--- src/rtl/hilo_mul_ctrl_if.sv ---
// HI/LO multiply controller bus: CPU request side plus the Mul32 operand/product link.
// The master drives requests and models Mul32; the slave is the controller.
interface hilo_mul_ctrl_if #(
   parameter int W = 32
);
   logic           start;
   logic           op_signed;
   logic [W-1:0]   a;
   logic [W-1:0]   b;
   logic           hi_we;
   logic           lo_we;
   logic [W-1:0]   wdata;
   logic [W-1:0]   mul_a;
   logic [W-1:0]   mul_b;
   logic [2*W-1:0] mul_prod;
   logic [W-1:0]   hi;
   logic [W-1:0]   lo;
   logic           busy;
   logic           done;

   modport master (
      output start, op_signed, a, b, hi_we, lo_we, wdata, mul_prod,
      input  mul_a, mul_b, hi, lo, busy, done
   );

   modport slave (
      input  start, op_signed, a, b, hi_we, lo_we, wdata, mul_prod,
      output mul_a, mul_b, hi, lo, busy, done
   );
endinterface

--- src/rtl/hilo_mul_ctrl.sv ---
// HI/LO multiply controller: feeds magnitudes to an unsigned Mul32,
// sign-fixes the captured product and owns the HI/LO pair.
module hilo_mul_ctrl #(
   parameter int W = 32
) (
   input  logic          clk,
   input  logic          rst,
   hilo_mul_ctrl_if.slave bus
);
   typedef enum logic [1:0] {
      IDLE,
      CALC,
      FIX
   } state_t;

   state_t         state_q, state_d;
   logic [W-1:0]   hi_q, hi_d;
   logic [W-1:0]   lo_q, lo_d;
   logic [W-1:0]   mul_a_q, mul_a_d;
   logic [W-1:0]   mul_b_q, mul_b_d;
   logic [2*W-1:0] prod_q, prod_d;
   logic           neg_q, neg_d;
   logic           done_q, done_d;

   logic [W-1:0]   a_neg, b_neg;
   logic [2*W-1:0] prod_neg;

   assign a_neg    = -bus.a;
   assign b_neg    = -bus.b;
   assign prod_neg = ~prod_q + 1'b1;

   always_comb begin
      state_d = state_q;
      hi_d    = hi_q;
      lo_d    = lo_q;
      mul_a_d = mul_a_q;
      mul_b_d = mul_b_q;
      prod_d  = prod_q;
      neg_d   = neg_q;
      done_d  = 1'b0;
      unique case (state_q)
         IDLE: begin
            if (bus.hi_we) hi_d = bus.wdata;
            if (bus.lo_we) lo_d = bus.wdata;
            if (bus.start) begin
               // 0x8000_0000 negates to itself, which is its correct unsigned magnitude
               mul_a_d = (bus.op_signed && bus.a[W-1]) ? a_neg : bus.a;
               mul_b_d = (bus.op_signed && bus.b[W-1]) ? b_neg : bus.b;
               neg_d   = bus.op_signed & (bus.a[W-1] ^ bus.b[W-1]);
               state_d = CALC;
            end
         end
         CALC: begin
            prod_d  = bus.mul_prod;
            state_d = FIX;
         end
         FIX: begin
            {hi_d, lo_d} = neg_q ? prod_neg : prod_q;
            done_d       = 1'b1;
            state_d      = IDLE;
         end
         default: state_d = IDLE;
      endcase
   end

   always_ff @(posedge clk) begin
      if (rst) begin
         state_q <= IDLE;
         hi_q    <= '0;
         lo_q    <= '0;
         mul_a_q <= '0;
         mul_b_q <= '0;
         prod_q  <= '0;
         neg_q   <= 1'b0;
         done_q  <= 1'b0;
      end else begin
         state_q <= state_d;
         hi_q    <= hi_d;
         lo_q    <= lo_d;
         mul_a_q <= mul_a_d;
         mul_b_q <= mul_b_d;
         prod_q  <= prod_d;
         neg_q   <= neg_d;
         done_q  <= done_d;
      end
   end

   assign bus.mul_a = mul_a_q;
   assign bus.mul_b = mul_b_q;
   assign bus.hi    = hi_q;
   assign bus.lo    = lo_q;
   assign bus.busy  = (state_q != IDLE);
   assign bus.done  = done_q;
endmodule

--- src/flat_wrapper.sv ---
// flat-port wrapper written by rule: the top's interface ports become plain ports
module hilo_mul_ctrl_flat 
#(
   parameter int W = 32
)
  (clk, rst, bus_start, bus_op_signed, bus_a, bus_b, bus_hi_we, bus_lo_we, bus_wdata, bus_mul_prod, bus_mul_a, bus_mul_b, bus_hi, bus_lo, bus_busy, bus_done);
  hilo_mul_ctrl_if #(.W(W)) bus_i ();
  input  logic clk;
  input  logic rst;
  input wire logic [$bits(bus_i.start)-1:0] bus_start;
  input wire logic [$bits(bus_i.op_signed)-1:0] bus_op_signed;
  input wire logic [$bits(bus_i.a)-1:0] bus_a;
  input wire logic [$bits(bus_i.b)-1:0] bus_b;
  input wire logic [$bits(bus_i.hi_we)-1:0] bus_hi_we;
  input wire logic [$bits(bus_i.lo_we)-1:0] bus_lo_we;
  input wire logic [$bits(bus_i.wdata)-1:0] bus_wdata;
  input wire logic [$bits(bus_i.mul_prod)-1:0] bus_mul_prod;
  output wire logic [$bits(bus_i.mul_a)-1:0] bus_mul_a;
  output wire logic [$bits(bus_i.mul_b)-1:0] bus_mul_b;
  output wire logic [$bits(bus_i.hi)-1:0] bus_hi;
  output wire logic [$bits(bus_i.lo)-1:0] bus_lo;
  output wire logic [$bits(bus_i.busy)-1:0] bus_busy;
  output wire logic [$bits(bus_i.done)-1:0] bus_done;
  assign bus_i.start = bus_start;
  assign bus_i.op_signed = bus_op_signed;
  assign bus_i.a = bus_a;
  assign bus_i.b = bus_b;
  assign bus_i.hi_we = bus_hi_we;
  assign bus_i.lo_we = bus_lo_we;
  assign bus_i.wdata = bus_wdata;
  assign bus_i.mul_prod = bus_mul_prod;
  assign bus_mul_a = bus_i.mul_a;
  assign bus_mul_b = bus_i.mul_b;
  assign bus_hi = bus_i.hi;
  assign bus_lo = bus_i.lo;
  assign bus_busy = bus_i.busy;
  assign bus_done = bus_i.done;
  hilo_mul_ctrl #(.W(W)) u_core (.clk(clk), .rst(rst), .bus(bus_i));
endmodule
--- config.mk ---
export PLATFORM = ihp-sg13g2
export DESIGN_NAME = hilo_mul_ctrl_flat
export DESIGN_NICKNAME = d
export VERILOG_FILES = /design/src/rtl/hilo_mul_ctrl_if.sv /design/src/rtl/hilo_mul_ctrl.sv /design/src/flat_wrapper.sv
export SDC_FILE = /design/constraint.sdc
export NUM_CORES = 1
export LEC_CHECK = 0
export ABC_AREA = 1
export BUFFER_PORTS_ARGS = -buffer_cell sg13g2_buf_2
export CORE_UTILIZATION = 50
export DETAILED_ROUTE_END_ITERATION = 10
export HOLD_SLACK_MARGIN = 0.05
export PLACE_DENSITY = 0.77
export SETUP_SLACK_MARGIN = 0.1
export SLEW_MARGIN = 10
export SYNTH_ARGS = -nofsm -noshare
export SYNTH_HDL_FRONTEND = slang
export SYNTH_SLANG_ARGS = --single-unit
--- constraint.sdc ---
create_clock -name clk -period 2.8 [get_ports clk]
set_input_delay 0.28 -clock clk [delete_from_list [all_inputs] [get_ports clk]]
set_output_delay 0.28 -clock clk [all_outputs]
set_load 0.05 [all_outputs]
==> results of run 1 <==
[metal layers]
layer   wire length [µm]  track usage, %
Metal2             24100            27.3
Metal3             23700            20.2
Metal4              2160           0.745
Metal5                39               0
[flip-flops by register name, summed over array words and instances (netlist names)]
signal / cells
u_core.bus.done: 1
u_core.bus.hi: 32
u_core.bus.lo: 32
u_core.bus.mul_a: 32
u_core.bus.mul_b: 32
u_core.neg_q: 1
u_core.prod_q: 64
u_core.state_q: 2
[synth_stat cells]
| cell type | number | share of area, % |
|---|---|---|
| nand4_1 | 11 | 0.60 |
| a21oi_2 | 1 | 0.073 |
| nor2_2 | 2 | 0.11 |
| a221oi_1 | 3 | 0.22 |
| nand3b_1 | 6 | 0.38 |
| buf_8 | 2 | 0.24 |
| nor2b_1 | 15 | 0.68 |
| inv_1 | 123 | 3.4 |
| a21o_1 | 3 | 0.19 |
| inv_2 | 4 | 0.15 |
| nand3_1 | 37 | 1.7 |
| xor2_1 | 25 | 1.8 |
| and3_1 | 1 | 0.064 |
| nand2b_2 | 1 | 0.073 |
| nor4_1 | 2 | 0.11 |
| a21oi_1 | 160 | 7.3 |
| nand2b_1 | 8 | 0.37 |
| nand2_1 | 244 | 8.9 |
| inv_8 | 1 | 0.091 |
| nor3_2 | 6 | 0.49 |
| nor2_1 | 98 | 3.6 |
| nand2_2 | 4 | 0.22 |
| a22oi_1 | 55 | 3.0 |
| dfrbpq_1 | 196 | 48 |
| o21ai_1 | 204 | 9.3 |
| buf_1 | 81 | 3.0 |
| buf_2 | 4 | 0.18 |
| buf_4 | 1 | 0.073 |
| xnor2_1 | 65 | 4.7 |
| nor3_1 | 12 | 0.55 |
| nor2b_2 | 2 | 0.13 |
| tiehi | 1 | 0.037 |
[cells by family after synthesis]
| logic type | after synthesis | share of synthesized area [%] |
|---|---|---|
| xor gates and xnor gates | 90 | 6.57 |
| other | 1 | 0.0365 |
| buffers and inverters | 216 | 7.05 |
| AOI/OAI and AO/OA | 426 | 20.1 |
| DFF | 196 | 48.3 |
| and+or+nand+nor | 449 | 18.0 |
[timing repair]
action                     in CTS  in global routing
gates resized for setup         0                  2
setup buffers                   0                  2
setup endpoints to repair       0                 15
hold endpoints to repair       14                  4
hold buffers                   13                  4
[cell usage in the layout, fill, tap and decap left out, drive strengths merged]
cell and n:
a21oi 161, buf 469, dlygate4sd3 17, xor2 25
tiehi 196, nand4 11, nand2b 9, nor2b 17
a221oi 3, a22oi 55, a21o 3, inv 132
nand2 248, and3 1, nand3b 6, o21ai 204
nand3 37, nor4 2, nor2 100, nor3 18
xnor2 65, dfrbpq 196
[through the flow]
step | worst slack [ns] | hold WS (ns)
final | 0.346 | 0.0872
after global routing | 0.0790 | 0.0520
after CTS | 0.291 | 0.0557
after detailed placement | 0.125 | 0.296
after global placement | 0.286 | 0.285
after floorplan | 0.652 | 0.280
[worst paths after layout]
check                                        start                                to  slack (ns)  cells after the start
setup / recovery     u_core.prod_q[0]$_SDFFE_PP0P_    u_core.bus.hi[26]$_SDFFE_PP0P_        0.35                     18
hold / removal                    bus_mul_prod[21]    u_core.prod_q[21]$_SDFFE_PP0P_        0.09                      3
hold reg to reg   u_core.bus.mul_b[1]$_SDFFE_PP0P_  u_core.bus.mul_b[1]$_SDFFE_PP0P_        0.31                      2
setup reg to reg     u_core.prod_q[0]$_SDFFE_PP0P_    u_core.bus.hi[26]$_SDFFE_PP0P_        0.35                     18
[worst max-delay path, stage by stage (launching register included)]
cell,delay [ns]
dfrbpq_1,0.20
nor2_2,0.09
nand4_1,0.19
nor3_2,0.13
nand4_1,0.21
nor3_2,0.18
nand4_1,0.15
buf_4,0.12
nor3_2,0.12
nand3_1,0.15
nand2_2,0.09
nand3_1,0.18
nor2b_2,0.12
inv_2,0.05
nor2b_2,0.10
nand2_2,0.08
nor2_2,0.05
nand2b_2,0.09
nand2_2,0.03
[cell type report]
cell class,instances,area (µm²),share of cell area (%)
multi-input cells,965,8890,34.1
inverters,128,717,2.75
clock inverters,4,21.8,0.0837
clock buffers,49,1500,5.78
repair buffers,437,3870,14.9
tie cells,196,1420,5.47
flip-flops and latches,196,9600,36.9
[power by group through the flow]
stage               Sequential [mW]  Combinational (mW)  Clock [mW]
finish                         4.18                1.21        2.56
detailed placement             4.21                1.18           0
CTS                            4.17                1.19        2.59
global route                   4.19                1.31        2.71
global placement               4.20                1.16           0
floorplan                      4.43               0.527           0
==> reports/summary.txt, run 1 <==
switching power = 1.77 mW
H-tree depth = 5
post-route minimum period = 2.45 ns
placed cells = 1903
Avg Cell Area, Syn = 14.4 µm²
status = finished with violations
Tot Pwr = 7.94 mW
largest net degree at the start of global routing = 17
Internal = 6.17 mW
Fin Clk Skew = 0.0175 ns
Vias = 10872
Power per Cell Area = 305 mW/mm²
n_taps = 0
Pleak = 963 nW
Final setup viols = 0
Seq/Total Area, Yosys = 48.3%
Layout area overhead = 30.9%
Row Count = 52
final std cells w/o fill = 1975
Reg power frac = 52.6%
routed wire length = 50.0 mm
utilization after layout = 66.6%
GRT Util Overall = 11.9%
WS Path Type = flop to flop
crit end category = flop
initial core utilization = 50.9%
share of cells above drive strength 1 = 18.7%
Hold WC Path Type = input pin to flop
I/O Buffers = 295
CTS tree = built
worst IR drop on VDD = 0.0106 V
max-fanout violation count = 1
antenna-violating nets left = 0
Relative slew margins = 85.9%
placer congestion estimate = 0.601
Max Root-Sink Buffers = 3
Max FO, Critical Path = 5
Seq cells post-synth = 196
diode count = 0
Ports = 296
setup tns final = 0 ns
Pins Over Slew Limit = 0
global-route wire length before repair = 75.3 mm
Clk pwr share = 32.2%
WL/cell = 25.3 µm
finished layout cell area = 0.0260 mm²
Hold Violations, Final = 0
clock slew seen by the registers of the worst setup and hold paths = 0.03 ns
Die X = 234 µm
Synth cell types = 32
crit share post-route = 87.7%
cell area after synthesis = 0.0199 mm²
post-route DRC violation count = 0
DR vias/cell = 5.50
Placement Cell Area = 0.0242 mm²
Yosys Warn Count = 1
hpwl dp = 41.7 mm
Layout Nets = 2139
initial antenna violation count = 0
DR pass1 iterations = 5
CP required = 3.06 ns
initial DRC count = 653
worst skew pair latency = 0.38 ns
failing checks = max-fanout violations
Slew @ Worst Pin = 0.354 ns
RSZ-0062 raised after global routing = no
nature of the critical path startpoint = flop
fmax = 407 MHz
CTS Root Cell = buf_8
GRT overflow = 0
Logic pwr share = 15.2%
clock sink count = 196
CTS Buf Count = 49
chip height = 234 µm
Mapped Cells = 1378
Sw Ratio = 22.3%
vias in the first global route = 11008
die area = 0.0550 mm²
WP data arrival = 2.71 ns
Core Box Area = 0.0391 mm²
max-cap check violation count = 0
# fillers = 2009
Power figures use the tool's default switching activity.
==> inputs of run 2 (changes only) <==
- SLEW_MARGIN: 10 -> 0
- clock period: 2.8 -> 3.18 ns (I/O delays scaled with it)
==> reports/summary.txt, run 2 (synthesis gave the netlist of run 1 again) <==
status = finished with violations
failing checks = max-fanout violations
routed wire length = 50.1 mm
Pleak = 974 nW
initial DRC count = 637
GRT Util Overall = 11.9%
Max Root-Sink Buffers = 3
I/O Buffers = 295
max-fanout violation count = 1
finished layout cell area = 0.0257 mm²
nature of the critical path startpoint = flop
Layout area overhead = 29.1%
die area = 0.0550 mm²
R2R setup slack = 0.53 ns
CTS tree = built
H-tree depth = 5
Final setup viols = 0
antenna-violating nets left = 0
Register-to-Register Path Depth = 15
setup tns final = 0 ns
max reg flops = 64
post-route minimum period = 2.65 ns
HP Start = rst
CTS Root Cell = buf_8
Relative slew margins = 86.5%
worst IR drop on VDD = 0.00710 V
fmax = 377 MHz
WS Path Type = flop to flop
global-route wire length before repair = 75.2 mm
WL/cell = 25.7 µm
Hold Path Stages = 2
Layout Nets = 2116
initial core utilization = 50.9%
Power per Cell Area = 272 mW/mm²
commonest non-fill, non-tap cell in the layout = buf_2
placer congestion estimate = 0.601
Ports = 296
crit end category = flop
diode count = 0
Biggest register = u_core.prod_q
clock slew seen by the registers of the worst setup and hold paths = 0.03 ns
Placement Cell Area = 0.0242 mm²
max-cap check violation count = 0
clock sink count = 196
Die X = 234 µm
reg-to-reg endpoint = u_core.bus.hi[28]$_SDFFE_PP0P_
hold_buf cts = 0
RSZ-0062 raised after global routing = no
initial antenna violation count = 0
# Post-CTS Setup Buffers = 0
CTS Buf Count = 49
Hold WC Path Type = input pin to flop
placed cells = 1899
Core Box Area = 0.0391 mm²
DR pass1 iterations = 5
Vias = 10768
final std cells w/o fill = 1952
post-route DRC violation count = 0
DR vias/cell = 5.52
crit share post-route = 83.4%
worst hold margin = 0.0973 ns
Slew @ Worst Pin = 0.339 ns
largest net degree at the start of global routing = 17
Pins Over Slew Limit = 0
hpwl dp = 41.9 mm
chip height = 234 µm
vias in the first global route = 11134
n_taps = 0
GRT overflow = 0
Row Count = 52
post_cts resized = 0
CP required = 3.44 ns
commonest cells after routing, fill and taps aside = 295 x buf_2, 244 x nand2_1, 204 x o21ai_1
Hold Violations, Final = 0
worst skew pair latency = 0.38 ns
share of cells above drive strength 1 = 18.7%
Max FO, Critical Path = 5
utilization after layout = 65.7%
hold endpoint = u_core.bus.mul_a[31]$_SDFFE_PP0P_
r2r startpoint = u_core.prod_q[0]$_SDFFE_PP0P_
Fin Clk Skew = 0.00736 ns
WP data arrival = 2.91 ns
==> run 2: changes by cell type in the layout (fill, tap and decap cells not counted), sizes merged <==
cell         change
dlygate4sd3     -17
buf              -6
==> run 2: worst max-delay path: stages (launching register included) <==
cell      delay [ns]
dfrbpq_1        0.20
nor2_2          0.09
nand4_1         0.18
nor3_2          0.14
nand4_1         0.24
nor3_2          0.19
nand4_1         0.27
nor3_2          0.21
nand3_1         0.17
nand2_2         0.09
nand4_1         0.24
nor3_1          0.27
nand2_1         0.09
nand2_1         0.04
nand3_1         0.08
nand2_1         0.05
==> run 2: worst max-delay path by stage <==
stage	from	to	slack (ns)
final	u_core.prod_q[0]$_SDFFE_PP0P_	u_core.bus.hi[28]$_SDFFE_PP0P_	0.53
after global routing	u_core.prod_q[0]$_SDFFE_PP0P_	u_core.bus.hi[28]$_SDFFE_PP0P_	0.17
after CTS	u_core.prod_q[0]$_SDFFE_PP0P_	u_core.bus.hi[28]$_SDFFE_PP0P_	0.55
after detailed placement	bus_b[0]	u_core.bus.mul_b[31]$_SDFFE_PP0P_	0.44
after global placement	bus_b[0]	u_core.bus.mul_b[31]$_SDFFE_PP0P_	0.61
after floorplan	bus_b[3]	u_core.bus.mul_b[31]$_SDFFE_PP0P_	0.99
==> run 2: area by class of cell <==
class / count / area, µm²
fill: 2074 / 13400
sequential: 196 / 9600
multi-input combinational: 965 / 8870
timing repair buffer: 414 / 3540
clock buffer: 49 / 1500
tie: 196 / 1420
inverter: 128 / 717
clock inverter: 4 / 21.8
==> run 2: power by group <==
group | switching, mW | internal, mW
Clock | 0.762 | 1.50
Sequential | 0.0917 | 3.59
Combinational | 0.708 | 0.337
==> run 2: per-layer routing <==
layer | part of all wire (%) | wire (µm) | vias to the layer above | GRT usage, %
Metal5 | 0.0060 | 3 | - | 0
Metal4 | 3.9 | 1970 | 2 | 0.610
Metal3 | 48 | 24000 | 244 | 20.2
Metal2 | 48 | 24200 | 4846 | 27.3
Metal1 | - | - | 5676 | -
==> run 2: metrics by stage <==
step | total power [mW] | setup slack [ns]
after CTS | 6.99 | 0.548
final | 6.98 | 0.529
after global routing | 7.21 | 0.173
after floorplan | 4.37 | 0.994
after global placement | 4.71 | 0.607
after detailed placement | 4.74 | 0.437
